### config.mk
export PLATFORM = ihp-sg13g2
export DESIGN_NAME = sd_conversion_scheduler
export DESIGN_NICKNAME = d
export VERILOG_FILES = /design/src/rtl/sd_conversion_scheduler.sv
export SDC_FILE = /design/constraint.sdc
export NUM_CORES = 1
export LEC_CHECK = 0
export ABC_CLOCK_PERIOD_IN_PS = 3050
export BUFFER_PORTS_ARGS = -buffer_cell sg13g2_buf_2
export CORE_ASPECT_RATIO = 0.5
export CORE_MARGIN = 22
export CORE_UTILIZATION = 30
export CTS_BUF_LIST = sg13g2_buf_8
export CTS_CLUSTER_DIAMETER = 200
export CTS_CLUSTER_SIZE = 4
export DETAILED_ROUTE_END_ITERATION = 16
export GPL_ROUTABILITY_DRIVEN = 0
export PLACE_DENSITY = 0.57
export SETUP_SLACK_MARGIN = 0.3
export SLEW_MARGIN = 20
export SYNTH_ARGS = -nofsm -noshare
export SYNTH_HDL_FRONTEND = slang
export SYNTH_SLANG_ARGS = --single-unit
export TNS_END_PERCENT = 50
### constraint.sdc
create_clock -name clk -period 3.05 [get_ports clk]
set_input_delay 0.305 -clock clk [delete_from_list [all_inputs] [get_ports clk]]
set_output_delay 0.305 -clock clk [all_outputs]
set_load 0.02 [all_outputs]
### src/rtl/sd_conversion_scheduler.sv
// Round-robin scheduler sharing one signed-digit online-to-binary converter.
// Streams the granted source's digits and returns the converted value tagged with the source id.
//
// Ports:
//   clk, reset            clock; asynchronous active-low reset
//   req_valid/req_digit   per-source digit streams (2 bits each, MSD first)
//   req_ready             one-hot; the granted source's digit is consumed
//   conv_a/conv_start     digit and first-digit strobe to the converter
//   conv_o                converter parallel result (combinational from conv_a)
//   res_valid/res_ready   result handshake, with res_data/res_id held
//   busy                  scheduler not idle
//   abort                 one-cycle pulse after the granted source stalls mid-stream
module sd_conversion_scheduler #(
    parameter int NREQ   = 4,
    parameter int DIGITS = 12,
    parameter int WIDTH  = 14,
    parameter int IDW    = (NREQ > 1) ? $clog2(NREQ) : 1
) (
    input  logic              clk,
    input  logic              reset,
    input  logic [NREQ-1:0]   req_valid,
    input  logic [2*NREQ-1:0] req_digit,
    output logic [NREQ-1:0]   req_ready,
    output logic [1:0]        conv_a,
    output logic              conv_start,
    input  logic [WIDTH-1:0]  conv_o,
    output logic              res_valid,
    input  logic              res_ready,
    output logic [WIDTH-1:0]  res_data,
    output logic [IDW-1:0]    res_id,
    output logic              busy,
    output logic              abort
);

    localparam int DCW = (DIGITS > 1) ? $clog2(DIGITS) : 1;
    localparam logic [DCW-1:0] LAST = DCW'(DIGITS - 1);
    localparam logic [IDW-1:0] MAX_ID = IDW'(NREQ - 1);

    typedef enum logic [1:0] {
        IDLE   = 2'd0,
        STREAM = 2'd1,
        HOLD   = 2'd2
    } state_t;

    state_t           state;
    state_t           state_d;
    logic [IDW-1:0]   grant;
    logic [IDW-1:0]   grant_d;
    logic [IDW-1:0]   rr_ptr;
    logic [IDW-1:0]   rr_ptr_d;
    logic [DCW-1:0]   dcnt;
    logic [DCW-1:0]   dcnt_d;
    logic [WIDTH-1:0] res_data_d;
    logic [IDW-1:0]   res_id_d;
    logic             abort_d;

    logic             pick_found;
    logic [IDW-1:0]   pick_id;
    logic [IDW-1:0]   pick_next;
    logic             cur_valid;
    logic [1:0]       cur_digit;

    // The granted source is the only one whose digits are looked at.
    assign cur_valid = req_valid[grant];
    assign cur_digit = req_digit[{grant, 1'b0} +: 2];

    // Round-robin search starting at rr_ptr, wrapping modulo NREQ.
    always_comb begin
        pick_found = 1'b0;
        pick_id    = '0;
        for (int k = 0; k < NREQ; k++) begin
            int idx;
            idx = (int'(rr_ptr) + k) % NREQ;
            if (!pick_found && req_valid[IDW'(idx)]) begin
                pick_found = 1'b1;
                pick_id    = IDW'(idx);
            end
        end
    end

    // Pointer moves just past the winner so it has lowest priority next time.
    assign pick_next = (pick_id == MAX_ID) ? '0 : pick_id + 1'b1;

    always_ff @(posedge clk or negedge reset) begin
        if (!reset) begin
            state    <= IDLE;
            grant    <= '0;
            rr_ptr   <= '0;
            dcnt     <= '0;
            res_data <= '0;
            res_id   <= '0;
            abort    <= 1'b0;
        end else begin
            state    <= state_d;
            grant    <= grant_d;
            rr_ptr   <= rr_ptr_d;
            dcnt     <= dcnt_d;
            res_data <= res_data_d;
            res_id   <= res_id_d;
            abort    <= abort_d;
        end
    end

    always_comb begin
        state_d    = state;
        grant_d    = grant;
        rr_ptr_d   = rr_ptr;
        dcnt_d     = dcnt;
        res_data_d = res_data;
        res_id_d   = res_id;
        abort_d    = 1'b0;
        unique case (state)
            IDLE: begin
                if (pick_found) begin
                    grant_d  = pick_id;
                    rr_ptr_d = pick_next;
                    dcnt_d   = '0;
                    state_d  = STREAM;
                end
            end
            STREAM: begin
                if (!cur_valid) begin
                    // Partial conversion is dropped; the next
                    // conv_start clears the converter.
                    abort_d = 1'b1;
                    state_d = IDLE;
                end else if (dcnt == LAST) begin
                    // conv_o already includes the last digit.
                    res_data_d = conv_o;
                    res_id_d   = grant;
                    state_d    = HOLD;
                end else begin
                    dcnt_d = dcnt + 1'b1;
                end
            end
            HOLD: begin
                if (res_ready) begin
                    state_d = IDLE;
                end
            end
            default: begin
                state_d = IDLE;
            end
        endcase
    end

    always_comb begin
        req_ready  = '0;
        conv_a     = 2'b00;
        conv_start = 1'b0;
        if (state == STREAM) begin
            req_ready[grant] = 1'b1;
            conv_a           = cur_digit;
            conv_start       = (dcnt == '0);
        end
    end

    assign res_valid = (state == HOLD);
    assign busy      = (state != IDLE);

endmodule

== Word-level counts from Yosys, hierarchy flattened ==
Index checks and enable logic that the tools add are counted.

* Bits in registers: 27
* Input port bits: 29

* $lt $le $gt $ge: 6
* $add $sub $neg: 5
* Eq/ne operators: 9
* Reduce and logical (&&, ||, !) cells: 15
* Mux-type cells: 39
* Shifts and indexed selects: 1

{| class="wikitable"
|+ Operator list
! operator !! number
|-
| 2-to-1 mux 2 bit || 10
|-
| 2-to-1 mux 1 bit || 17
|-
| < comparator 2 x 4 -> 1 bit, second input constant || 4
|-
| 2-to-1 mux 4 bit || 4
|-
| binary-select mux 1 bit (select 2 bit) || 5
|-
| one-hot mux 4 bit (2 select lines) || 1
|-
| variable part select 8 x 4 -> 2 bit || 1
|-
| != test 2 bit, second input constant || 3
|-
| one-hot mux 2 bit (3 select lines) || 1
|-
| AND reduction 3 bit || 2
|-
| adder 2 x 1 -> 2 bit, second input constant || 2
|-
| adder 2 bit, second input constant || 2
|-
| adder 4 x 1 -> 4 bit, second input constant || 1
|-
| equality test 2 bit, second input constant || 2
|-
| equality test 4 bit, second input constant || 1
|-
| logical AND 1 bit || 4
|-
| zero test 4 bit || 1
|-
| AND reduction 4 bit || 1
|-
| nonzero test 2 bit || 2
|-
| zero test 1 bit || 3
|-
| < comparator 2 x 3 -> 1 bit, second input constant || 1
|-
| != test 3 bit, second input constant || 1
|-
| demux 1 bit (select 2 bit) || 1
|-
| equality test 2 x 1 -> 1 bit, second input constant || 1
|-
| 4 further kinds || 4
|}

== Logic depth before layout (Yosys ltp) ==
Gate-level depths: netlist of run 1.

* Word-level depth: 15
* Mapped depth: 8
* Depth with buffers taken out: 5

== Least setup slack after synthesis of run 1 ==
No wires, ideal clock.

* Path kind: flip-flop to flip-flop
* Start point: reg grant[1]
* End point: reg res_data[0]
* Setup time: 122 ps
* Setup slack: 1951 ps
* Stages on the path, launching flop included: 8
* Data arrival time: 977 ps
* Path through: dfrbpq_1 > buf_16 > mux4_1 > and2_2 > nand2_2 > buf_8 > buf_16 > mux2_1

* Word-level cells in the longest chain between the ends: 3

{| class="wikitable"
|+ RTL lines
! what !! line !! RTL
|-
| start, declared || 47 || <nowiki>logic [IDW-1:0] grant;</nowiki>
|-
| start signal, assigned || 95 || <nowiki>grant <= grant_d;</nowiki>
|-
| binary-select mux 1 bit (select 2 bit) || 64 || <nowiki>assign cur_valid = req_valid[grant];</nowiki>
|-
| 2-to-1 mux 1 bit (implied by the code) || 64 ||
|-
| AND reduction 3 bit (no source line) || n/a ||
|-
| end signal, assigned || 98 || <nowiki>res_data <= res_data_d;</nowiki>
|-
| end, declared || 29 || <nowiki>output logic [WIDTH-1:0] res_data,</nowiki>
|}

Every way passes these cells. The select of a mux whose other input is x is not followed.
A chain may end at the register's enable or synchronous reset.

== Final worst setup path of run 1 ==
* Start point: reg grant[1]
* End point: reg res_data[13]

The elaborated chain is that of the path after synthesis.

==> results of run 1 <==
-- registers in the layout, indices dropped and copies added, names as in the netlist --
| register | count |
|---|---|
| res_data | 14 |
| dcnt | 4 |
| grant | 2 |
| res_id | 2 |
| rr_ptr | 2 |
| state | 2 |
| abort | 1 |
-- cell usage after synthesis (all sizes together) --
library cell  number
mux2              17
o21ai              8
nor4               1
nand2              8
or2                1
nor2b              1
a21oi              8
buf                4
a221oi             1
nor3               6
nor2               7
nand3              1
nand2b             4
inv                8
nand4              2
xnor2              1
dfrbpq            27
mux4               3
and2               4
-- power by group through the flow --
stage / clock, uW / sequential [uW] / combinational, uW
final: 207 / 588 / 272
after global routing: 226 / 595 / 297
after CTS: 214 / 589 / 276
after detailed placement: 0 / 593 / 276
after global placement: 0 / 592 / 275
after floorplan: 0 / 576 / 225
-- routing by layer --
| metal | GRT usage, % | up-vias |
|---|---|---|
| Metal2 | 9.67 | 401 |
| Metal5 | 0 | - |
| Metal3 | 5.42 | 2 |
| Metal4 | 0 | 0 |
| Metal1 | - | 540 |
-- kinds of logic (layout without fill, tap and decap cells) --
logic type	count (synthesis)	count (layout)	share of synthesized area, %
simple gates	35	35	12.7
buf+inv	12	74	6.98
flops	27	27	55.3
compound gates	17	17	6.68
mux	20	20	17.7
xor+xnor	1	1	0.607
-- critical path: cells and delay by family (launching register included) --
| family | cells | cell delay [ps] |
|---|---|---|
| and+or+nand+nor | 2 | 190 |
| muxes | 2 | 510 |
| DFF | 1 | 290 |
| buffers and inverters | 1 | 220 |
-- per-stage QoR --
stage | power [uW] | instance area [um2] | instances
after global placement | 867 | 2800 | 168
final | 1070 | 2920 | 174
after detailed placement | 870 | 2800 | 168
after floorplan | 801 | 2390 | 112
after global routing | 1120 | 2920 | 174
after CTS | 1080 | 2920 | 174
-- worst max path at each step --
stage / endpoint / startpoint
after floorplan: res_data[0] / grant[1]
after global placement: res_data[9] / req_valid[1]
after detailed placement: res_data[6] / req_valid[1]
after CTS: res_data[6] / grant[1]
after global routing: res_data[11] / grant[1]
final: res_data[13] / grant[1]
-- layout make-up --
class	count	area [um2]	area share, %
sequential	27	1320	45.2
multi-input combinational	73	902	30.8
timing repair buffer	60	533	18.2
clock buffer	5	118	4.03
inverter	8	43.5	1.49
clock inverter	1	5.44	0.186
==> run metrics, run 1 <==
worst rel slew slack=90.1%; initial antenna violation count=0; Post-Route WL=4790 um; worst setup path category=flip-flop to flip-flop; nets@finish=204; CTS tree=built; vias=~940; Metal4 routed WL=roughly 7 um; GR Util All Layers=3.62%; worst-case clock buffer depth=2; vias in the first global route=approximately 1000; Initial Util=31.4%; clock transition at the registers of the reported paths=30 ps; Filler cells=around 460; cts bufs inserted=5; Worst path max stage delay=300 ps; RSZ-0062 raised after global routing=no; Sw Pwr=262 uW; Hold Path Class=flip-flop to flip-flop; Hold Path Cell Cnt=2; WP data required=approximately 3100 ps; Switching Share=around a quarter; PD cells=365 nW/um2; Min-Delay Endpoint=res_id[0]; Worst R2R Setup Slack=1720 ps; via/cell ratio=~5.4; Tmin final=1330 ps; IO Port Bufs=54; peak supply drop=0.00236 V; leading area contributor after synthesis=dfrbpq_1; Yosys warnings=1; first-pass GRT wire length=7020 um; # setup viols final=0; Crit Path Max Fanout=8; crit path capture type=flip-flop; Antenna diodes=0; Startpoint Class=flip-flop; most common cell after layout, fill and taps aside=buf_2; Worst EP arrival=about 1400 ps; FF-to-FF path depth=5; cts repair resizes=0; grt total ovfl=0; Hold WS=between 200 and 300 ps; status=complete, no violations; placement-stage worst setup slack=1690 ps; Metal2 Wirelength=2930 um; largest net degree at the start of global routing=9; period utilisation layout=43.8%; logic gate share of total power=roughly a quarter; worst path cell trace=mux4_1 > and2_2 > nand2_2 > buf_1 > mux2_1; Critical R2R Launch=grant[1]; synthesis-to-layout area growth=22.3%; Slew Limit Fails=0; WL/cell=27.5 um; die outline height=107 um; Std-Cell Rows=16; FMAX=749 MHz; Syn Inst Count=112; post-synthesis sequential area ratio=55.3%; Hold-fix buffers, CTS=0; Metal3 WL=1850 um; CORE AREA=7610 um2; r2r endpoint=res_data[13]; max-fanout violation count=0; DR DRC count=0; Final Hold Viols=0; num ports=55; P_leak=0.311 uW; Mapped Avg Cell Area=around 21 um2; Worst Clk Skew=0.887 ps; layout cell share with drive strength beyond 1=between 30 and 40%; Fin Setup TNS=0 ps; CP max-delay cell=mux4_1; H-tree depth=2; Clk pwr share=between 15 and 20%; Synth Cell Area=2390 um2; min setup slack post-route=1720 ps; number of synthesized register bits=27; Die Wd=170 um; Worst Tran Pin Value=248 ps; Skew-Pair Late Insertion Delay=140 ps; Root Driver=buf_8; sequential share of power=55.1%; syn nets=141; clock sink count=27; highest routed layer=Metal4; synth top area cells=dfrbpq_1 (55%), mux2_1 (13%), mux4_1 (4.8%); Final Util=around two fifths; number of DRC markers in iteration 0=27; Well-Tap Cells=0; commonest cells after routing, fill and taps aside=buf_2 (54), dfrbpq_1 (27), mux2_1 (17), inv_1 (9); area share of the largest cell type after synthesis=between 50 and 60%; ANT nets after route=0; max-cap violation count=0; post-synth cell types=23; hold path start=res_id[0]; Die Area=about 18000 um2; drt first pass iters=3; internal power=805 uW; total setup buffers inserted after CTS=0; dpl hpwl=3970 um
Note: power is estimated with default switching activity, not from simulation.
==> inputs of run 2 (changes only) <==
--- a/config.mk
+++ b/config.mk
@@ -5,7 +5,7 @@
 export SDC_FILE = /design/constraint.sdc
 export NUM_CORES = 1
 export LEC_CHECK = 0
-export ABC_CLOCK_PERIOD_IN_PS = 3050
+export ABC_CLOCK_PERIOD_IN_PS = 1050
 export BUFFER_PORTS_ARGS = -buffer_cell sg13g2_buf_2
 export CORE_ASPECT_RATIO = 0.5
 export CORE_MARGIN = 22
@@ -15,7 +15,7 @@
 export CTS_CLUSTER_SIZE = 4
 export DETAILED_ROUTE_END_ITERATION = 16
 export GPL_ROUTABILITY_DRIVEN = 0
-export PLACE_DENSITY = 0.57
+export PLACE_DENSITY = 0.59
 export SETUP_SLACK_MARGIN = 0.3
 export SLEW_MARGIN = 20
 export SYNTH_ARGS = -nofsm -noshare
==> constraint.sdc (replaced) <==
create_clock -name clk -period 1.05 [get_ports clk]
set_input_delay 0.105 -clock clk [delete_from_list [all_inputs] [get_ports clk]]
set_output_delay 0.105 -clock clk [all_outputs]
set_load 0.02 [all_outputs]
==> run 2 against run 1 <==
  * Clock-buffer cell count is the same
  * Register-to-register slack worse by 1600 ps
  * Total power rose to 3.2 times the previous value
  * Die area stayed put
  * First-iteration DRC count increased by 48%
  * Cell area grew 9.6%
  * Global-route usage grew 0.16 points
  * Non-clock buffer count rose by 22
  * Hold slack worse by 180 ps
  * Largest cell class unchanged
==> run metrics, run 2 (synthesis results as in run 1) <==
status=complete, no violations; PD cells=1050 nW/um2 (+190%); FF-to-FF path depth=5 (unchanged); clock sink count=27 (unchanged); Initial Util=31.4% (unchanged); biggest regs=res_data (14), dcnt (4); Min-Delay Endpoint=state[1]; Worst Tran Pin Value=224 ps (-23.9 ps); max-fanout violation count=0 (unchanged); P_leak=0.293 uW (-5.7%); Tmin final=967 ps (-367 ps); ANT nets after route=0 (unchanged); worst path cell trace=mux4_1 > and2_2 > nand2_2 > buf_8 > mux2_1; RSZ-0062 raised after global routing=yes; FMAX=1030 MHz (+38%); delay-heaviest family, CP=multiplexers; Filler cells=474 (+2.2%); highest routed layer=Metal4; Metal2 Wirelength=3210 um (+9.7%); vias in the first global route=1078 (+4.9%); Worst Clk Skew=1.71 ps (+0.821 ps); Clk pwr share=18.0% (-1.4 points); Antenna diodes=0 (unchanged); commonest cells after routing, fill and taps aside=buf_2 (57), dfrbpq_1 (24), buf_1 (21), mux2_1 (17), inv_1 (11); peak supply drop=0.00933 V (+300%); crit path capture type=flip-flop; clock transition at the registers of the reported paths=30 ps (about the same); nets@finish=226 (+11%); Metal3 WL=1840 um (-0.65%); CP Buf/Inv Count=1 (unchanged); Root Driver=buf_8; r2r endpoint=res_data[5]; logic gate share of total power=32.6% (+7.1 points); Die Area=18200 um2 (unchanged); largest net degree at the start of global routing=9 (unchanged); number of DRC markers in iteration 0=40 (+48%); Std-Cell Rows=16 (unchanged); IO Port Bufs=54 (unchanged); via/cell ratio=5.31 (-2.0%); Die Wd=170 um (unchanged); Final Hold Viols=0 (unchanged); CTS tree=built; DR DRC count=0 (unchanged); area of the multi-input gates=943 um2 (+4.6%); internal power=2520 uW (+210%); die outline height=107 um (unchanged); Critical R2R Launch=grant[1]; drt first pass iters=4 (+1); Worst R2R Setup Slack=80 ps (-1630 ps); num ports=55 (unchanged); sequential share of power=49.4% (-5.7 points); cts bufs inserted=5 (unchanged); Hold Path Cell Cnt=2 (unchanged); Metal4 routed WL=86 um (+1100%); vias=1052 (+12%); first-pass GRT wire length=7410 um (+5.5%); Worst EP arrival=1000 ps (-360 ps); WP data required=1080 ps (-2000 ps); worst-case clock buffer depth=2 (unchanged); initial antenna violation count=0 (unchanged); max-cap violation count=0 (unchanged); Startpoint Class=flip-flop; placed cell count=175 (+4.2%); Well-Tap Cells=0 (unchanged); Biggest register=res_data; Switching Share=25.3% (+0.78 points); period utilisation layout=92.1% (+48 points); Hold-fix buffers, CTS=0 (unchanged); dpl hpwl=4070 um (+2.5%); number of flip-flops in the largest register=14 (unchanged); CORE AREA=7610 um2 (unchanged); worst rel slew slack=91.1% (+0.95 points); CP max-delay cell=mux4_1; Post-Layout Cell Count=198 (+14%); most common cell after layout, fill and taps aside=buf_2; worst setup path category=flip-flop to flip-flop; Crit Path Max Fanout=8 (unchanged); Worst path max stage delay=200 ps (-100 ps); Slew Limit Fails=0 (unchanged); Hold WS=107 ps (-182 ps); Sw Pwr=855 uW (+230%); GR Util All Layers=3.78% (+0.16 points); hold path start=res_ready; WL/cell=26.0 um (-5.7%); Levels on crit path=5 (unchanged); layout cell share with drive strength beyond 1=40.9% (+5.3 points); Hold Path Class=input pin to flip-flop; Post-Route WL=5140 um (+7.3%); Sequential cell area=1330 um2 (+0.41%); H-tree depth=2 (unchanged); synthesis-to-layout area growth=34.0%; # setup viols final=0 (unchanged); Skew-Pair Late Insertion Delay=140 ps (about the same); grt total ovfl=0 (unchanged)
run 2: changes by cell type in the layout (fill, tap and decap cells not counted), sizes merged:
cell	before	now
inv	9	11
buf	65	87
run 2: repair_timing:
item                       CTS  global route
setup endpoints to repair   34            34
setup buffers                4            11
gates resized for setup      7            12
pin swaps                    1            12
run 2: how the worst max path moves through the flow:
stage,startpoint,to,slack [ps]
2_1_floorplan,grant[1],res_data[0],-30
3_3_place_gp,grant[1],res_data[2],50
3_5_place_dp,grant[1],res_data[1],40
4_1_cts,grant[1],res_data[1],80
5_1_grt,grant[1],res_data[4],40
6_report,grant[1],res_data[5],80
run 2: area by class of cell:
class	instances	share of cell area (%)
Clock buffer	5	3.68
Inverter	8	1.36
Multi-Input combinational cell	73	29.4
Sequential cell	27	41.4
Timing Repair Buffer	82	23.6
Clock inverter	3	0.510
run 2: metal layers:
metal / vias to the layer above / track usage [%]
Metal1: 588 / -
Metal2: 444 / 10.7
Metal3: 20 / 5.24
Metal4: 0 / 0
Metal5: - / 0
run 2: through the flow:
stage / util, % / setup TNS, ps / power [uW] / setup WS, ps / instance area [um2]
final: 42.1 / 0 / 3370 / 82.5 / 3200
after global routing: 42.1 / 0 / 3530 / 38.6 / 3200
after CTS: 40.4 / 0 / 3230 / 75.3 / 3070
after detailed placement: 37.7 / 0 / 2570 / 42.1 / 2870
after global placement: 37.7 / 0 / 2560 / 53.1 / 2870
after floorplan: - / -220 / 2330 / -31.5 / 2390
run 2: power by group through the flow:
stage	clock (uW)	sequential, uW	combinational [uW]
floorplan	0	1680	654
finish	609	1670	1100
CTS	631	1660	943
global placement	0	1670	892
detailed placement	0	1670	897
global route	668	1680	1190
==> inputs of run 3 (changes only) <==
--- a/config.mk
+++ b/config.mk
@@ -10,7 +10,7 @@
 export CORE_ASPECT_RATIO = 0.5
 export CORE_MARGIN = 22
 export CORE_UTILIZATION = 30
-export CTS_BUF_LIST = sg13g2_buf_8
+export CTS_BUF_LIST = sg13g2_buf_2
 export CTS_CLUSTER_DIAMETER = 200
 export CTS_CLUSTER_SIZE = 4
 export DETAILED_ROUTE_END_ITERATION = 16
==> run 3 against run 2 <==
  * Clock power shrank 43%
  * Utilization grew 0.57 points
  * Register-to-register slack lost 30 ps
  * Total power shrank 4.7%
  * Sequential power is essentially flat
  * Setup slack lost 33 ps
  * Via count shrank 2.1%
  * Final cell count grew 0.51%
  * Sequential share of layout area shrank 0.56 points
  * Maximum frequency shrank 3.3%
  * Critical endpoint is now conv_a[0]
==> run metrics, run 3 (synthesis results as in run 1) <==
Worst path max stage delay=220 ps (+20 ps); crit path capture type=primary output; H-tree depth=2 (unchanged); routing usage on Metal2=11.0% (+0.31 points); die outline height=107 um (unchanged); RSZ-0062 raised after global routing=yes; # setup viols final=0 (unchanged); Switching Share=26.3% (+0.94 points); vias in the first global route=1085 (+0.65%); Post-Route WL=5170 um (+0.62%); clock sink count=27 (unchanged); layout cell share with drive strength beyond 1=44.7% (+3.8 points); Die Wd=170 um (unchanged); logic gate share of total power=38.0% (+5.4 points); biggest regs=res_data (14), dcnt (4); number of flip-flops in the largest register=14 (unchanged); cts bufs inserted=5 (unchanged); Final Hold Viols=0 (unchanged); Initial Util=31.4% (unchanged); most frequent CP cell=buf_8; max-cap violation count=0 (unchanged); initial antenna violation count=0 (unchanged); dpl hpwl=4070 um (unchanged); Startpoint Class=flip-flop; worst rel slew slack=91.1% (about the same); Worst Tran Pin Value=223 ps (-1.17 ps); grt Metal4 use=0% (unchanged); DR DRC count=0 (unchanged); FMAX=999 MHz (-3.3%); most common cell after layout, fill and taps aside=buf_2; Hold Path Class=input pin to flip-flop; worst path cell trace=buf_8 > mux4_1 > and2_1 > buf_8; Hold WS=76.5 ps (-30.3 ps); Top Usage Layer GRT=Metal2; period utilisation layout=95.3% (+3.2 points); CORE AREA=7610 um2 (unchanged); Worst Clk Skew=10.7 ps (+8.96 ps); Biggest register=res_data; first-pass GRT wire length=7510 um (+1.4%); ANT nets after route=0 (unchanged); delay-heaviest family, CP=flip-flops; CP max-delay cell=dfrbpq_1; nets@finish=227 (+0.44%); Worst EP arrival=900 ps (-100 ps); peak supply drop=0.00640 V (-31%); Root Driver=buf_2; Sw Pwr=845 uW (-1.2%); Antenna diodes=0 (unchanged); vias=1030 (-2.1%); Pwr Total=3210 uW (-4.7%); grt Metal3 use=5.21% (-0.038 points); worst-case clock buffer depth=2 (unchanged); worst setup path category=flip-flop to primary output; internal power=2370 uW (-5.9%); via/cell ratio=5.18 (-2.6%); WL/cell=26.0 um (+0.12%); Skew-Pair Late Insertion Delay=210 ps (+70 ps); clock transition at the registers of the reported paths=80 ps (+50 ps); max-fanout violation count=0 (unchanged); GR Util All Layers=3.84% (+0.056 points); synthesis-to-layout area growth=35.8%; Die Area=18200 um2 (unchanged); drt first pass iters=4 (unchanged); grt total ovfl=0 (unchanged); P_leak=0.293 uW (-0.18%); IO Port Bufs=54 (unchanged); Well-Tap Cells=0 (unchanged); PD cells=990 nW/um2 (-6.0%); number of DRC markers in iteration 0=31 (-23%); WP data required=940 ps (-140 ps); Crit Path Max Fanout=5 (-3); Clk pwr share=10.9% (-7.1 points); status=complete, no violations; num ports=55 (unchanged); largest net degree at the start of global routing=9 (unchanged); Slew Limit Fails=0 (unchanged); commonest cells after routing, fill and taps aside=buf_2 (62), dfrbpq_1 (24), buf_1 (19), mux2_1 (17); Std-Cell Rows=16 (unchanged); sequential share of power=51.1% (+1.7 points); CP Buf/Inv Count=2 (+1); CTS tree=built; Tmin final=1000 ps (+33.4 ps)
## run 3: worst paths after layout
kind                                 from           end  slack (ps)  cells after the start
worst max-delay path             grant[0]     conv_a[0]          50                      4
worst min-delay path            conv_o[3]   res_data[3]          80                      2
worst max register to register   state[1]   res_data[1]          50                      7
worst min register to register    dcnt[3]       dcnt[3]         320                      1
max in group asynchronous           reset  res_data[11]         630                      2
min in group asynchronous           reset       dcnt[3]         120                      1
## run 3: power groups by stage
stage	Sequential (uW)	Clock (uW)	Combinational, uW
2_1_floorplan	1680	0	654
3_3_place_gp	1670	0	892
3_5_place_dp	1670	0	897
4_1_cts	1640	370	1070
5_1_grt	1650	404	1310
6_report	1640	350	1220
## run 3: per-stage QoR
| step | util (%) | instance area (um2) | setup WS [ps] | setup TNS [ps] | instances |
|---|---|---|---|---|---|
| finish | 42.7 | 3250 | 49.2 | 0 | 199 |
| global route | 42.7 | 3250 | -32.1 | -193 | 199 |
| CTS | 40.7 | 3090 | 12.8 | 0 | 191 |
| detailed placement | 37.7 | 2870 | 42.1 | 0 | 175 |
| global placement | 37.7 | 2870 | 53.1 | 0 | 175 |
| floorplan | - | 2390 | -31.5 | -220 | 112 |
## run 3: area by class of cell
type / count / area (um2)
inverters: 8 / 45.4
repair buffers: 83 / 842
fillers: 465 / 4360
clock buffers: 7 / 63.5
multi-input cells: 73 / 963
clock inverters: 1 / 5.44
flip-flops and latches: 27 / 1330
## run 3: routing by layer
layer | routed length (um) | vias to the layer above
Metal1 | - | 587
Metal3 | 1840 | 18
Metal2 | 3260 | 425
Metal5 | 0 | -
Metal4 | 69 | 0
## run 3: what timing repair did
item	4_1_cts	5_1_grt
hold buffers	0	1
endpoints found under the setup margin	35	35
pin swaps	1	11
setup buffers	8	7
hold endpoints to repair	0	1
gates resized for setup	16	15
gates cloned	0	0
